==> config.mk <==
export PLATFORM = asap7
export DESIGN_NAME = car_sequencer
export DESIGN_NICKNAME = d
export VERILOG_FILES = /design/src/rtl/car_sequencer_pkg.sv /design/src/rtl/car_sequencer_jmp_cond.sv /design/src/rtl/car_sequencer.sv
export SDC_FILE = /design/constraint.sdc
export NUM_CORES = 1
export LEC_CHECK = 0
export ABC_AREA = 1
export BUFFER_PORTS_ARGS = -buffer_cell BUFx2_ASAP7_75t_R
export CAP_MARGIN = 20
export CORE_MARGIN = 3
export CORE_UTILIZATION = 40
export CORNER = TC
export DETAILED_ROUTE_END_ITERATION = 8
export HOLD_SLACK_MARGIN = 15.0
export PLACE_DENSITY = 0.68
export REMOVE_ABC_BUFFERS = 1
export SLEW_MARGIN = 5
export SYNTH_ARGS = -nofsm -noshare
export SYNTH_HDL_FRONTEND = slang
export SYNTH_SLANG_ARGS = --single-unit
==> constraint.sdc <==
# times in ps, capacitances in fF
create_clock -name MCLK -period 275 [get_ports MCLK]
set_clock_uncertainty 20 [all_clocks]
set_input_delay 82.5 -clock MCLK [delete_from_list [all_inputs] [get_ports MCLK]]
set_output_delay 82.5 -clock MCLK [all_outputs]
set_load 10 [all_outputs]
==> src/rtl/car_sequencer_pkg.sv <==
// Shared microprogram constants for the MSP430 sequencer and control unit:
// CAR encodings, register indices, SR bit positions and operand-class helpers.
package car_sequencer_pkg;

  localparam int unsigned CAR_W = 6;

  // Control address encodings
  localparam logic [CAR_W-1:0] CAR_0        = 6'd0;
  localparam logic [CAR_W-1:0] CAR_REG_REG  = 6'd1;
  localparam logic [CAR_W-1:0] CAR_REG_IDX0 = 6'd2,  CAR_REG_IDX1 = 6'd3;
  localparam logic [CAR_W-1:0] CAR_REG_IDX2 = 6'd4,  CAR_REG_IDX3 = 6'd5;
  localparam logic [CAR_W-1:0] CAR_IND_REG0 = 6'd6,  CAR_IND_REG1 = 6'd7;
  localparam logic [CAR_W-1:0] CAR_IND_IDX0 = 6'd8,  CAR_IND_IDX1 = 6'd9;
  localparam logic [CAR_W-1:0] CAR_IND_IDX2 = 6'd10, CAR_IND_IDX3 = 6'd11;
  localparam logic [CAR_W-1:0] CAR_IND_IDX4 = 6'd12;
  localparam logic [CAR_W-1:0] CAR_IDX_REG0 = 6'd13, CAR_IDX_REG1 = 6'd14;
  localparam logic [CAR_W-1:0] CAR_IDX_REG2 = 6'd15;
  localparam logic [CAR_W-1:0] CAR_IDX_IDX0 = 6'd16, CAR_IDX_IDX1 = 6'd17;
  localparam logic [CAR_W-1:0] CAR_IDX_IDX2 = 6'd18, CAR_IDX_IDX3 = 6'd19;
  localparam logic [CAR_W-1:0] CAR_IDX_IDX4 = 6'd20, CAR_IDX_IDX5 = 6'd21;
  localparam logic [CAR_W-1:0] CAR_OP1_REG  = 6'd22;
  localparam logic [CAR_W-1:0] CAR_OP1_IND0 = 6'd23, CAR_OP1_IND1 = 6'd24;
  localparam logic [CAR_W-1:0] CAR_OP1_IND2 = 6'd25;
  localparam logic [CAR_W-1:0] CAR_OP1_IDX0 = 6'd26, CAR_OP1_IDX1 = 6'd27;
  localparam logic [CAR_W-1:0] CAR_OP1_IDX2 = 6'd28, CAR_OP1_IDX3 = 6'd29;
  localparam logic [CAR_W-1:0] CAR_PUSH_REG0 = 6'd30, CAR_PUSH_REG1 = 6'd31;
  localparam logic [CAR_W-1:0] CAR_PUSH_REG2 = 6'd32;
  localparam logic [CAR_W-1:0] CAR_PUSH_IND0 = 6'd33, CAR_PUSH_IND1 = 6'd34;
  localparam logic [CAR_W-1:0] CAR_PUSH_IND2 = 6'd35;
  localparam logic [CAR_W-1:0] CAR_PUSH_IDX0 = 6'd36, CAR_PUSH_IDX1 = 6'd37;
  localparam logic [CAR_W-1:0] CAR_PUSH_IDX2 = 6'd38, CAR_PUSH_IDX3 = 6'd39;
  localparam logic [CAR_W-1:0] CAR_CALL_REG0 = 6'd40, CAR_CALL_REG1 = 6'd41;
  localparam logic [CAR_W-1:0] CAR_CALL_REG2 = 6'd42;
  localparam logic [CAR_W-1:0] CAR_CALL_IND0 = 6'd43, CAR_CALL_IND1 = 6'd44;
  localparam logic [CAR_W-1:0] CAR_CALL_IND2 = 6'd45;
  localparam logic [CAR_W-1:0] CAR_CALL_IDX0 = 6'd46, CAR_CALL_IDX1 = 6'd47;
  localparam logic [CAR_W-1:0] CAR_CALL_IDX2 = 6'd48, CAR_CALL_IDX3 = 6'd49;
  localparam logic [CAR_W-1:0] CAR_RETI0 = 6'd50, CAR_RETI1 = 6'd51;
  localparam logic [CAR_W-1:0] CAR_RETI2 = 6'd52, CAR_RETI3 = 6'd53;
  localparam logic [CAR_W-1:0] CAR_INT0 = 6'd54, CAR_INT1 = 6'd55, CAR_INT2 = 6'd56;
  localparam logic [CAR_W-1:0] CAR_INT3 = 6'd57, CAR_INT4 = 6'd58;
  localparam logic [CAR_W-1:0] CAR_JMP0 = 6'd59;
  localparam logic [CAR_W-1:0] CAR_LAST = CAR_JMP0;

  // Register indices
  localparam logic [3:0] REG_PC = 4'd0;
  localparam logic [3:0] REG_SP = 4'd1;
  localparam logic [3:0] REG_SR = 4'd2;
  localparam logic [3:0] REG_CG = 4'd3;

  // Status register bit positions
  localparam int unsigned SR_C      = 0;
  localparam int unsigned SR_Z      = 1;
  localparam int unsigned SR_N      = 2;
  localparam int unsigned SR_CPUOFF = 4;
  localparam int unsigned SR_V      = 8;

  typedef enum logic [1:0] {CLS_REG, CLS_IDX, CLS_IND} opclass_t;

  // Constant-generator encodings (R3 any mode, R2 indirect modes) act as register operands
  function automatic opclass_t operand_class(input logic [3:0] rsel, input logic [1:0] as);
    if (rsel == REG_CG || (rsel == REG_SR && as[1])) return CLS_REG;
    case (as)
      2'b00:   return CLS_REG;
      2'b01:   return CLS_IDX;
      default: return CLS_IND;
    endcase
  endfunction

  function automatic logic [CAR_W-1:0] class_select(input opclass_t cls,
                                                    input logic [CAR_W-1:0] r,
                                                    input logic [CAR_W-1:0] x,
                                                    input logic [CAR_W-1:0] i);
    case (cls)
      CLS_IDX: return x;
      CLS_IND: return i;
      default: return r;
    endcase
  endfunction

  function automatic logic is_terminal(input logic [CAR_W-1:0] car);
    case (car)
      CAR_REG_REG, CAR_REG_IDX3, CAR_IND_REG1, CAR_IND_IDX4, CAR_IDX_REG2,
      CAR_IDX_IDX5, CAR_OP1_REG, CAR_OP1_IND2, CAR_OP1_IDX3, CAR_PUSH_REG2,
      CAR_PUSH_IND2, CAR_PUSH_IDX3, CAR_CALL_REG2, CAR_CALL_IND2, CAR_CALL_IDX3,
      CAR_RETI3, CAR_INT4, CAR_JMP0: return 1'b1;
      default: return 1'b0;
    endcase
  endfunction

endpackage

==> src/rtl/car_sequencer_jmp_cond.sv <==
// Jump condition evaluator: decides whether a conditional jump is taken
// from the 3-bit condition field and the {V,N,Z,C} flags.
module jmp_cond (
  input  logic [2:0] cond,
  input  logic [3:0] flags,
  output logic       taken
);

  logic v, n, z, c;
  assign {v, n, z, c} = flags;

  always_comb begin
    taken = 1'b0;
    case (cond)
      3'd0: taken = ~z;
      3'd1: taken = z;
      3'd2: taken = ~c;
      3'd3: taken = c;
      3'd4: taken = n;
      3'd5: taken = ~(n ^ v);
      3'd6: taken = n ^ v;
      default: taken = 1'b1;
    endcase
  end

endmodule

==> src/rtl/car_sequencer.sv <==
// MSP430 microprogram sequencer: decodes IR in CAR_0, dispatches to the first
// state of the matching microsequence, steps through it and returns to CAR_0.
module car_sequencer
  import car_sequencer_pkg::*;
#(
  parameter int unsigned CAR_BITS = CAR_W
) (
  input  logic                MCLK,
  input  logic                RST_n,
  input  logic [15:0]         IR,
  input  logic [15:0]         SR,
  input  logic                INT_req,
  input  logic                HOLD,
  output logic [CAR_BITS-1:0] CAR,
  output logic                FETCH,
  output logic                ILLEGAL
);

  logic [CAR_BITS-1:0] car_q, car_d;
  logic                illegal_q, illegal_d;
  logic [CAR_W-1:0]    disp_car;
  logic                disp_illegal;
  logic                jmp_taken;
  logic                is_jump, is_fmt2, is_fmt1;
  logic [2:0]          f2_op;
  opclass_t            f1_cls, f2_cls;

  // Byte/word select and the remaining SR bits do not affect sequencing
  logic unused_bits;
  assign unused_bits = ^{IR[6], SR[15:9], SR[7:5], SR[3]};

  jmp_cond u_jmp_cond (
    .cond  (IR[12:10]),
    .flags ({SR[SR_V], SR[SR_N], SR[SR_Z], SR[SR_C]}),
    .taken (jmp_taken)
  );

  assign is_jump = (IR[15:13] == 3'b001);
  assign is_fmt2 = (IR[15:10] == 6'b000100);
  assign is_fmt1 = (IR[15:14] != 2'b00);
  assign f2_op   = IR[9:7];
  assign f1_cls  = operand_class(IR[11:8], IR[5:4]);
  assign f2_cls  = operand_class(IR[3:0], IR[5:4]);

  // Instruction dispatch target; a not-taken jump or an illegal word returns to CAR_0
  always_comb begin
    disp_car     = CAR_0;
    disp_illegal = 1'b0;
    if (is_jump) begin
      if (jmp_taken) disp_car = CAR_JMP0;
    end else if (is_fmt2) begin
      case (f2_op)
        3'd4:    disp_car = class_select(f2_cls, CAR_PUSH_REG0, CAR_PUSH_IDX0, CAR_PUSH_IND0);
        3'd5:    disp_car = class_select(f2_cls, CAR_CALL_REG0, CAR_CALL_IDX0, CAR_CALL_IND0);
        3'd6:    disp_car = CAR_RETI0;
        3'd7:    disp_illegal = 1'b1;
        default: disp_car = class_select(f2_cls, CAR_OP1_REG, CAR_OP1_IDX0, CAR_OP1_IND0);
      endcase
    end else if (is_fmt1) begin
      if (IR[7]) disp_car = class_select(f1_cls, CAR_REG_IDX0, CAR_IDX_IDX0, CAR_IND_IDX0);
      else       disp_car = class_select(f1_cls, CAR_REG_REG, CAR_IDX_REG0, CAR_IND_REG0);
    end else begin
      disp_illegal = 1'b1;
    end
  end

  // Next control address; HOLD freezes everything, interrupts only enter from CAR_0
  always_comb begin
    car_d     = car_q;
    illegal_d = 1'b0;
    FETCH     = 1'b0;
    if (HOLD) begin
      illegal_d = illegal_q;
    end else if (car_q == CAR_BITS'(CAR_0)) begin
      if (INT_req) begin
        car_d = CAR_BITS'(CAR_INT0);
      end else if (!SR[SR_CPUOFF]) begin
        FETCH     = 1'b1;
        car_d     = CAR_BITS'(disp_car);
        illegal_d = disp_illegal;
      end
    end else if (car_q > CAR_BITS'(CAR_LAST) || is_terminal(CAR_W'(car_q))) begin
      car_d = CAR_BITS'(CAR_0);
    end else begin
      car_d = car_q + CAR_BITS'(1);
    end
  end

  always_ff @(posedge MCLK or negedge RST_n) begin
    if (!RST_n) begin
      car_q     <= CAR_BITS'(CAR_0);
      illegal_q <= 1'b0;
    end else begin
      car_q     <= car_d;
      illegal_q <= illegal_d;
    end
  end

  assign CAR     = car_q;
  assign ILLEGAL = illegal_q;

endmodule

# After elaboration in Yosys (flattened, before gate mapping)
# Memories as Yosys holds them, arrays and structs flattened.
# Index checks and enable logic that the tools add are counted.
# W data, S select, Z words.
classes:
  n_addsub: 1
  n_mul: 0
  div: 0
  order_cmp: 1
  n_eq_ne: 22
  n_shift: 0
  n_mux: 36
  bitwise: 5
  n_reduce_logical: 10
op_table:
  columns: ["op", "count"]
  rows:
  - ["$mux W6", 9]
  - ["$pmux W6 S4", 1]
  - ["$eq A3 B3 Y1 const B", 7]
  - ["$eq A4 B2 Y1 const B", 4]
  - ["$pmux W4 S2", 2]
  - ["$mux W1", 15]
  - ["$pmux W6 S2", 1]
  - ["$pmux W5 S2", 1]
  - ["$mux W2", 4]
  - ["$pmux W1 S7", 1]
  - ["$add A6 B1 Y6 const B", 1]
  - ["$eq A2 B1 Y1 const B", 3]
  - ["$eq A3 B1 Y1 const B", 2]
  - ["$eq A3 B2 Y1 const B", 2]
  - ["$eq A6 B3 Y1 const B", 1]
  - ["$gt A6 B6 Y1 const B", 1]
  - ["$logic_not A6 Y1", 1]
  - ["$pmux W3 S2", 1]
  - ["$eq A2 B2 Y1 const B", 2]
  - ["$not A1 Y1", 4]
  - ["$pmux W2 S2", 1]
  - ["$logic_not A3 Y1", 1]
  - ["$logic_or A1 B1 Y1", 3]
  - ["$ne A3 B3 Y1 const B", 1]
  - ["5 further kinds", 6]
word_totals:
  register_bits: 7
  latchBits: 0
  ram_bits: 0
  mem_bits_ro: 64
  in_bits: 36
  word_cells: 78
  n_memories: 1
memory_table:
  columns: ["memory", "words", "word_bits", "read_ports", "rd_clocked_by_memory_dff", "write_ports", "line", "rtl"]
  rows:
  - ["(name not given)", 64, 1, 1, 0, 0, "car_sequencer_pkg.sv:82", "case (car)"]

# Depth between registers and ports, before layout
# Gate-level depths: netlist (run 1).
logic_depth:
  ltp_word: 14
  mapped_depth: 10

# Hierarchy
# Synthesis (run 1) repeated with hierarchy kept, for this count alone.
unflattened:
  cells_unflattened: 181
  hier_area_um2: 20.339
modules_own_cells:
  columns: ["module", "n_inst", "cells_per_inst", "area_per_inst_um2", "seq_area_each_um2"]
  rows:
  - ["car_sequencer", 1, 160, 18.400, 2.654]
  - ["jmp_cond", 1, 21, 1.939, 0.000]

# Least setup slack after synthesis (run 1)
# OpenSTA, ideal clock, no wires.
synth_timing:
  path_type: "register to output"
  start: "reg car_q[5] (netlist: CAR[5])"
  end: "out FETCH"
  arrival_ps: 222.5
  slack_ps: -50.0
  path_stages_with_launch: 5
  n_path_buf: 0
  cell_sequence: "DFFASRHQNx1 INVx2 OR5x1 INVx2 AND3x4"
synth_between:
  elab_chain_cells: 3
synth_rtl:
  columns: ["element", "line", "rtl"]
  rows:
  - ["from (decl)", "car_sequencer.sv:19", "logic [CAR_BITS-1:0] car_q, car_d;"]
  - ["from (signal assigned)", "car_sequencer.sv:91", "car_q <= CAR_BITS'(CAR_0);"]
  - ["from (signal assigned)", "car_sequencer.sv:94", "car_q <= car_d;"]
  - ["$logic_not A6 Y1", "car_sequencer.sv:74", "end else if (car_q == CAR_BITS'(CAR_0)) begin"]
  - ["$mux W1", "car_sequencer.sv:74", null]
  - ["$mux W1", "car_sequencer.sv:72", "if (HOLD) begin"]
  - ["to (decl)", "car_sequencer.sv:15", "output logic FETCH,"]
# Every way passes these cells.

# Worst setup path after layout (run 1)
layout_timing:
  start: "reg car_q[1] (netlist: CAR[1])"
  end: "out FETCH"
# Same word-level chain as after synthesis.

==> results.sh, run 1 <==
export IMPL_drive_above_1_share=0.474
export IMPL_die_h_um=12.8
export IMPL_rsz0062_at_grt="true"
export IMPL_io_buffers=31
export IMPL_fin_crit_sh=1.25
export IMPL_clockRootBuffer="BUFx2"
export IMPL_syn2layout_area_growth_pct=46.3
export IMPL_crit_path_end_kind="output pin"
export IMPL_ys_warn_count=1
export IMPL_yosysTopAreaCellShare=0.142
export IMPL_tns_ps=-92.7
export IMPL_hold_violations=0
export IMPL_syn_area_per_cell_um2=0.106
export IMPL_viasPerCell=5.29
export IMPL_syn_area_um2=18.7
export IMPL_ant_nets=0
export IMPL_pre_cts_slack_ps=-61.8
export IMPL_max_cap_viol_count=0
export IMPL_wl_per_cell_um=1.46
export IMPL_arrival_ps=240
export IMPL_m4_length_um=55
export IMPL_cts_tree="done"
export IMPL_hold_buffers=0
export IMPL_postLayoutCoreUtil=0.621
export IMPL_ff2ff_setup_slack_ps=-4
export IMPL_vias=1591
export IMPL_place_congestion=0.500
export IMPL_outcome="finished with violations"
export IMPL_crit_type="flip-flop to output pin"
export IMPL_grt_usage=0.0330
export IMPL_diodes=0
export IMPL_ff2ff_path_depth=9
export IMPL_setup_viol_count_final=9
export IMPL_worst_slack_ps=-67.8
export IMPL_io_pins=44
export IMPL_violations="setup timing"
export IMPL_worst_pin_slew_ps=71.3
export IMPL_cts_clk_slew_worst_paths_ps=15
export IMPL_layout_nets=290
export IMPL_synth_common_cells="NAND2x1 (27), NOR2x1 (24), AOI21x1 (22), INVx1 (18), OAI21x1 (16)"
export IMPL_cp_required_ps=173
export IMPL_cts_sinks=7
export IMPL_dieArea_um2=165
export IMPL_firstDrtPassIters=4
export IMPL_netlist_instances=176
export IMPL_synth_ff_type="DFFASRHQNx1"
export IMPL_worstSkewPairLatency_ps=37
export IMPL_dieWidth_um=12.8
export IMPL_ys_async_sr_fraction=1.00
export IMPL_cp_endpoint="FETCH"
export IMPL_cp_start_kind="flip-flop"
export IMPL_placementRows=24
export IMPL_core_um2=44.1
export IMPL_wl_um=439
export IMPL_ys_top_cells_by_area="DFFASRHQNx1 (14%), AOI21x1 (14%), NAND2x1 (13%), NOR2x1 (11%), OAI21x1 (10%)"
export IMPL_grt_max_degree=13
export IMPL_grt_pass1_wl_um=705
export IMPL_wirelength_m2_um=136
export IMPL_period_needed_ps=343
export IMPL_r2r_start="CAR[0]"
export IMPL_seq_area_frac_synth=0.142
export IMPL_initial_utilization=0.424
export IMPL_vdd_drop_max_v=0.00420
export IMPL_htreeDepth=1
export IMPL_yosysTopAreaCell="DFFASRHQNx1"
export IMPL_globalRouteOverflowTotal=0
export IMPL_critPathLaunch="CAR[1]"
export IMPL_grt_pass1_vias=1634
export IMPL_synth_cell_types=26
export IMPL_routed_wl_m3_um=206
export IMPL_hold_slack_ps=20.0
export IMPL_yosys_register_bits=7
export IMPL_drc=0
export IMPL_slew_violations=0
export IMPL_power_leakage_nw=24.4
export IMPL_relSlewSlack=0.777
export IMPL_dp_hpwl_um=387
export IMPL_cts_buffers=3
export IMPL_p_per_area_nw_per_um2=18400
export IMPL_clk_path_buf_depth=2
export IMPL_drt_initial_drc_count=29
export IMPL_fmax_mhz=2920
export IMPL_hp_class="input port to async pin"
export IMPL_cp_max_fo=2
export IMPL_synthMostInstantiatedCell="NAND2x1"
export IMPL_r2r_end="CAR[4]"
## registers in the layout (all words and copies together), names as in the netlist
| register | count |
|---|---|
| CAR | 6 |
| ILLEGAL | 1 |
## cells by family (layout without fill, tap and decap cells)
family,after synthesis,after routing,share of synthesized area
buffers and inverters,33,104,0.105
AO/OA/AOI/OAI,52,52,0.311
AND/OR/NAND/NOR,79,79,0.405
other,1,7,0.00234
flip-flops,7,7,0.142
XOR/XNOR,4,4,0.0343
## timing repair
item	in CTS	in global routing
endpoints found under the hold margin	0	0
endpoints found under the setup margin	13	13
pin swaps	13	4
setup buffers	7	0
resized for setup	31	10
## critical path: stages (launching register included)
cell and delay (ps):
DFFASRHQNx1 61, AND2x4 25, INVx2 6, OR5x1 45, INVx2 14, AND3x4 29, BUFx12f 20
## report_power, final
group	total (mW)	switching [mW]	internal, mW
sequential	0.0564	0.00977	0.0467
combinational	0.421	0.232	0.190
clock	0.0254	0.0107	0.0146
## layer usage
metal	GRT usage	vias to the layer above	share of wire
M5	0.0192	0	0.091
M3	0.0647	70	0.47
M2	0.0572	788	0.31
M7	0	-	0
M6	0	0	0
M1	-	708	-
M4	0.0205	25	0.13
## metrics by stage
step	instances	cell area, µm²	power (mW)
2_1_floorplan	175	18.3	0.323
4_1_cts	302	27.2	0.495
5_1_grt	301	27.4	0.523
6_report	301	27.4	0.503
3_3_place_gp	293	25.4	0.413
3_5_place_dp	293	25.4	0.414
## how the worst min path moves through the flow
stage               endpoint  slack [ps]
global placement     ILLEGAL          58
floorplan             CAR[0]          41
CTS                   CAR[0]          20
global route          CAR[5]          19
detailed placement   ILLEGAL          57
finish                CAR[0]          20
## area by class of cell
cell class | count | area (µm²)
Sequential cell | 7 | 2.65
Clock buffer | 4 | 0.292
Inverter | 26 | 1.39
Tie cell | 7 | 0.306
Tap cell | 48 | 1.40
Timing Repair Buffer | 74 | 7.12
Fill cell | 250 | 16.7
Multi-Input combinational cell | 135 | 14.2
## layout by cell type, fill, tap and decap left out
cell and count:
AND2x2 11, AND2x4 5, AND3x1 4, AND3x4 1
AND5x1 1, AO21x1 6, AOI21x1 22, AOI22x1 1
BUFx12f 3, BUFx2 28, BUFx3 39, BUFx6f 8
DFFASRHQNx1 7, INVx1 17, INVx2 6, INVx4 2
INVx6 1, NAND2x1 25, NAND2x2 4, NOR2x1 23
NOR2x2 1, NOR3x1 1, OA21x2 7, OAI21x1 16
OR3x1 1, OR4x1 1, OR5x1 1, TIEHIx1 7
XOR2x2 4
(Power assumes the default switching activity.)
==> run 2, diff against run 1 <==
--- a/config.mk
+++ b/config.mk
@@ -15,7 +15,8 @@
 export HOLD_SLACK_MARGIN = 15.0
 export PLACE_DENSITY = 0.68
 export REMOVE_ABC_BUFFERS = 1
-export SLEW_MARGIN = 5
+export SKIP_CTS_REPAIR_TIMING = 1
+export SLEW_MARGIN = 10
 export SYNTH_ARGS = -nofsm -noshare
 export SYNTH_HDL_FRONTEND = slang
 export SYNTH_SLANG_ARGS = --single-unit
==> run 2 against run 1 <==
- sequential share of layout area decreased by 0.18 points
- sequential power about the same
- the flow still finishes with violations (setup timing)
- global-route usage decreased by 0.12 points
- maximum frequency decreased by 0.12%
- die area unchanged
- first-iteration DRC count decreased by 62%
==> results.sh, run 2 (same netlist as run 1, synthesis figures left out) <==
export IMPL_io_buffers=31
export IMPL_htreeDepth=1
export IMPL_arrival_ps=241
export IMPL_hold_slack_ps=19.3
export IMPL_critPathBufInv=3
export IMPL_m4_length_um=54
export IMPL_drc=0
export IMPL_grt_max_degree=13
export IMPL_rsz0062_at_grt="true"
export IMPL_initial_utilization=0.424
export IMPL_wl_per_cell_um=1.50
export IMPL_dp_hpwl_um=387
export IMPL_grt_usage=0.0318
export IMPL_max_cap_viol_count=0
export IMPL_layout_nets=294
export IMPL_worst_pin_slew_ps=70.8
export IMPL_cp_cell_sequence="AND2x4 -> INVx2 -> OR5x1 -> INVx2 -> AND3x4 -> BUFx12f"
export IMPL_clockRootBuffer="BUFx2"
export IMPL_clk_path_buf_depth=2
export IMPL_outcome="finished with violations"
export IMPL_layout_commonest_cell="BUFx3"
export IMPL_routed_wl_m3_um=219
export IMPL_wirelength_m2_um=147
export IMPL_vias=1660
export IMPL_gr_usage_m3=0.0596
export IMPL_p_per_area_nw_per_um2=18900
export IMPL_fillerInstances=250
export IMPL_grt_m4_usage=0.0196
export IMPL_core_um2=44.1
export IMPL_cp_required_ps=173
export IMPL_r2r_end="CAR[3]"
export IMPL_hp_class="input port to async pin"
export IMPL_period_needed_ps=343
export IMPL_cts_sinks=7
export IMPL_cts_tree="done"
export IMPL_ff2ff_setup_slack_ps=-10
export IMPL_cts_clk_slew_worst_paths_ps=15
export IMPL_slew_violations=0
export IMPL_syn2layout_area_growth_pct=49.0
export IMPL_hold_violations=0
export IMPL_viasPerCell=5.44
export IMPL_cts_buffers=3
export IMPL_final_cell_mix="BUFx3 (45), BUFx2 (28), NAND2x1 (25), AOI21x1 (22), NOR2x1 (20)"
export IMPL_relSlewSlack=0.779
export IMPL_crit_top_cell="INVx2"
export IMPL_ant_nets=0
export IMPL_diodes=0
export IMPL_crit_path_end_kind="output pin"
export IMPL_worstSkewPairLatency_ps=37
export IMPL_r2r_start="CAR[1]"
export IMPL_use_m2=0.0586
export IMPL_max_stage_delay_ps=62
export IMPL_crit_type="flip-flop to output pin"
export IMPL_place_congestion=0.500
export IMPL_wl_um=456
export IMPL_firstDrtPassIters=4
export IMPL_vdd_drop_max_v=0.00397
export IMPL_die_h_um=12.8
export IMPL_top_usage_layer="M3"
export IMPL_worst_slack_ps=-68.2
export IMPL_globalRouteOverflowTotal=0
export IMPL_crit_family="simple AND/OR/NAND/NOR gates"
export IMPL_setup_viol_count_final=9
export IMPL_dieWidth_um=12.8
export IMPL_dieArea_um2=165
export IMPL_violations="setup timing"
export IMPL_fin_crit_sh=1.25
export IMPL_cp_max_fo=2
export IMPL_ff2ff_path_depth=10
export IMPL_final_cells=305
export IMPL_drt_initial_drc_count=11
export IMPL_dp_cells=293
export IMPL_grt_pass1_vias=1584
export IMPL_fmax_mhz=2910
export IMPL_grt_pass1_wl_um=683
export IMPL_largest_reg_flops=6
export IMPL_cp_start_kind="flip-flop"
export IMPL_power_leakage_nw=24.9
export IMPL_placementRows=24
export IMPL_io_pins=44
export IMPL_cp_slowest_cell="DFFASRHQNx1"
export IMPL_drive_above_1_share=0.494
run 2: cell count changes in the layout (fill, tap and decap cells not counted), sizes merged:
cell / before / now
BUF: 78 / 82
run 2: how the worst max path moves through the flow:
stage / cells after the start / from / to / slack (ps)
2_1_floorplan: 4 / CAR[2] / FETCH / -72
3_3_place_gp: 5 / INT_req / FETCH / -60
3_5_place_dp: 5 / INT_req / FETCH / -62
4_1_cts: 6 / CAR[1] / FETCH / -87
5_1_grt: 6 / CAR[0] / FETCH / -74
6_report: 6 / CAR[0] / FETCH / -68
run 2: cell type report:
| type | instances | area, µm² | area share |
|---|---|---|---|
| Multi-Input combinational cell | 135 | 14.4 | 0.516 |
| Timing Repair Buffer | 78 | 7.46 | 0.268 |
| Sequential cell | 7 | 2.65 | 0.0952 |
| Tap cell | 48 | 1.40 | 0.0502 |
| Inverter | 26 | 1.37 | 0.0492 |
| Tie cell | 7 | 0.306 | 0.0110 |
| Clock buffer | 4 | 0.292 | 0.0105 |
run 2: stage by stage:
| stage | power (mW) | setup TNS, ps | setup WS (ps) | instance area (µm²) | util |
|---|---|---|---|---|---|
| final | 0.527 | -136 | -68.2 | 27.9 | 0.632 |
| after CTS | 0.440 | -263 | -87.3 | 25.7 | 0.584 |
| after detailed placement | 0.414 | -214 | -61.8 | 25.4 | 0.577 |
| after global routing | 0.545 | -208 | -74.0 | 27.9 | 0.632 |
| after floorplan | 0.323 | -417 | -71.6 | 18.3 | - |
| after global placement | 0.413 | -198 | -60.4 | 25.4 | 0.577 |
run 2: routing by layer:
layer	vias to the layer above	part of all wire
M1	716	-
M2	852	0.32
M3	69	0.48
M4	23	0.12
M5	0	0.077
M6	0	0
M7	-	0
run 2: where the power goes:
group | internal [mW] | total, mW | switching, mW
Sequential | 0.0467 | 0.0565 | 0.00988
Combinational | 0.201 | 0.445 | 0.244
Clock | 0.0146 | 0.0253 | 0.0107
Total | 0.262 | 0.527 | 0.265
==> run 3, diff against run 2 <==
--- a/config.mk
+++ b/config.mk
@@ -11,6 +11,7 @@
 export CORE_MARGIN = 3
 export CORE_UTILIZATION = 40
 export CORNER = TC
+export CTS_BUF_LIST = BUFx8_ASAP7_75t_R
 export DETAILED_ROUTE_END_ITERATION = 8
 export HOLD_SLACK_MARGIN = 15.0
 export PLACE_DENSITY = 0.68
==> run 3 against run 2 <==
- non-clock buffer count decreased by 1
- cell area grew 0.94%
- critical path depth is the same
- maximum frequency shrank 0.92%
- routed wire length fell by 1.5%
- worst setup slack got worse by 3.2 ps
- die area stayed put
- sequential share of layout area shrank 0.089 points
- utilization increased by 0.60 points
- the flow still finishes with violations (setup timing)
- final cell count fell by 0.33%
- count of clock-buffer cells in the layout shrank 1
- via count down 2.1%
==> results.sh, run 3 (same netlist as run 1, synthesis figures left out) <==
export IMPL_grt_pass1_vias=1584
export IMPL_fillerInstances=250
export IMPL_layout_commonest_cell="BUFx3"
export IMPL_viasPerCell=5.35
export IMPL_max_stage_delay_ps=60
export IMPL_pre_cts_slack_ps=-61.8
export IMPL_p_int_uw=284
export IMPL_vias=1625
export IMPL_clk_path_buf_depth=2
export IMPL_globalRouteOverflowTotal=0
export IMPL_cp_required_ps=173
export IMPL_dieArea_um2=165
export IMPL_io_buffers=31
export IMPL_cp_start_kind="flip-flop"
export IMPL_largest_reg_flops=6
export IMPL_final_cell_mix="BUFx3 (42), NAND2x1 (25), BUFx2 (24), AOI21x1 (22), NOR2x1 (20)"
export IMPL_ff2ff_setup_slack_ps=-8
export IMPL_outcome="finished with violations"
export IMPL_ff2ff_path_depth=10
export IMPL_wl_per_cell_um=1.48
export IMPL_power_leakage_nw=25.4
export IMPL_dp_cells=293
export IMPL_syn2layout_area_growth_pct=50.4
export IMPL_cp_endpoint="FETCH"
export IMPL_r2r_end="CAR[3]"
export IMPL_die_h_um=12.8
export IMPL_cp_max_fo=2
export IMPL_period_needed_ps=346
export IMPL_seqPwrFrac=0.103
export IMPL_hold_violations=0
export IMPL_drt_initial_drc_count=25
export IMPL_clkPwrFrac=0.090
export IMPL_slew_violations=0
export IMPL_arrival_ps=244
export IMPL_cts_buffers=3
export IMPL_drive_above_1_share=0.488
export IMPL_cp_cell_sequence="AND2x4 -> INVx2 -> OR5x1 -> INVx2 -> AND3x4 -> BUFx12f"
export IMPL_firstDrtPassIters=4
export IMPL_core_um2=44.1
export IMPL_worst_pin_slew_ps=71.3
export IMPL_wl_um=449
export IMPL_p_sw_uw=264
export IMPL_vdd_drop_max_v=0.00444
export IMPL_io_pins=44
export IMPL_cp_slowest_cell="DFFASRHQNx1"
export IMPL_cp_depth=6
export IMPL_layout_nets=293
export IMPL_pwr_share_comb=0.806
export IMPL_cts_clk_slew_worst_paths_ps=10
export IMPL_clockRootBuffer="BUFx8"
export IMPL_final_cells=304
export IMPL_worst_slack_ps=-71.4
export IMPL_critPathBufInv=3
export IMPL_critPathLaunch="CAR[0]"
export IMPL_rsz0062_at_grt="true"
export IMPL_max_cap_viol_count=0
export IMPL_r2r_start="CAR[1]"
export IMPL_htreeDepth=1
export IMPL_worstSkewPairLatency_ps=41
export IMPL_grt_pass1_wl_um=682
export IMPL_cts_tree="done"
export IMPL_crit_top_cell="INVx2"
export IMPL_placementRows=24
export IMPL_initial_utilization=0.424
export IMPL_violations="setup timing"
export IMPL_hp_class="input port to async pin"
export IMPL_p_per_area_nw_per_um2=19500
export IMPL_setup_viol_count_final=9
export IMPL_dp_hpwl_um=387
export IMPL_fin_crit_sh=1.26
export IMPL_crit_family="simple AND/OR/NAND/NOR gates"
export IMPL_ant_nets=0
export IMPL_cts_sinks=7
export IMPL_drc=0
export IMPL_grt_usage=0.0317
export IMPL_diodes=0
export IMPL_place_congestion=0.500
export IMPL_relSlewSlack=0.777
export IMPL_crit_type="flip-flop to output pin"
export IMPL_dieWidth_um=12.8
export IMPL_grt_max_degree=13
export IMPL_crit_path_end_kind="output pin"
export IMPL_fmax_mhz=2890
export IMPL_switching_share=0.482
[run 3: power groups by stage]
stage          logic, mW  clock network [mW]  registers (mW)
2_1_floorplan      0.242                   0          0.0811
3_3_place_gp       0.357                   0          0.0562
3_5_place_dp       0.357                   0          0.0568
4_1_cts            0.358              0.0498          0.0564
5_1_grt            0.458              0.0510          0.0577
6_report           0.442              0.0495          0.0567
[run 3: layer usage]
metal | wire length [µm] | track usage | vias to the layer above
M6 | 0 | 0 | 0
M5 | 37 | 0.0189 | 0
M1 | - | - | 714
M3 | 210 | 0.0589 | 54
M7 | 0 | 0 | -
M2 | 151 | 0.0586 | 832
M4 | 50 | 0.0196 | 25
[run 3: how the worst min path moves through the flow]
stage              end     from  slack (ps)  depth (start not counted)
3_5_place_dp   ILLEGAL  ILLEGAL          57                          2
4_1_cts         CAR[0]    RST_n          17                          1
5_1_grt         CAR[1]    RST_n          18                          1
6_report        CAR[0]    RST_n          17                          1
3_3_place_gp   ILLEGAL  ILLEGAL          58                          2
2_1_floorplan   CAR[0]    RST_n          41                          0
[run 3: per-stage QoR]
step / hold WS [ps] / TNS, ps / instance area [µm²] / util / power (mW)
floorplan: 41.3 / -417 / 18.3 / - / 0.323
global route: 18.2 / -200 / 28.1 / 0.638 / 0.567
finish: 17.4 / -132 / 28.1 / 0.638 / 0.548
detailed placement: 57.0 / -214 / 25.4 / 0.577 / 0.414
CTS: 17.5 / -280 / 26.0 / 0.590 / 0.464
global placement: 57.8 / -198 / 25.4 / 0.577 / 0.413
[run 3: final cells by class]
class / count / area (µm²) / share of cell area
Clock buffer: 3 / 0.525 / 0.0187
Clock inverter: 1 / 0.0437 / 0.00155
Inverter: 26 / 1.39 / 0.0492
Multi-Input combinational cell: 135 / 14.4 / 0.511
Sequential cell: 7 / 2.65 / 0.0943
Tap cell: 48 / 1.40 / 0.0497
Tie cell: 7 / 0.306 / 0.0109
Timing Repair Buffer: 77 / 7.44 / 0.264
[run 3: worst register-to-register path: cells and delay by family (launching register included)]
family | cells | stage delay [ps]
flip-flops | 1 | 62
AND/OR/NAND/NOR | 4 | 62
buffers and inverters | 2 | 55
AO/OA/AOI/OAI | 4 | 67
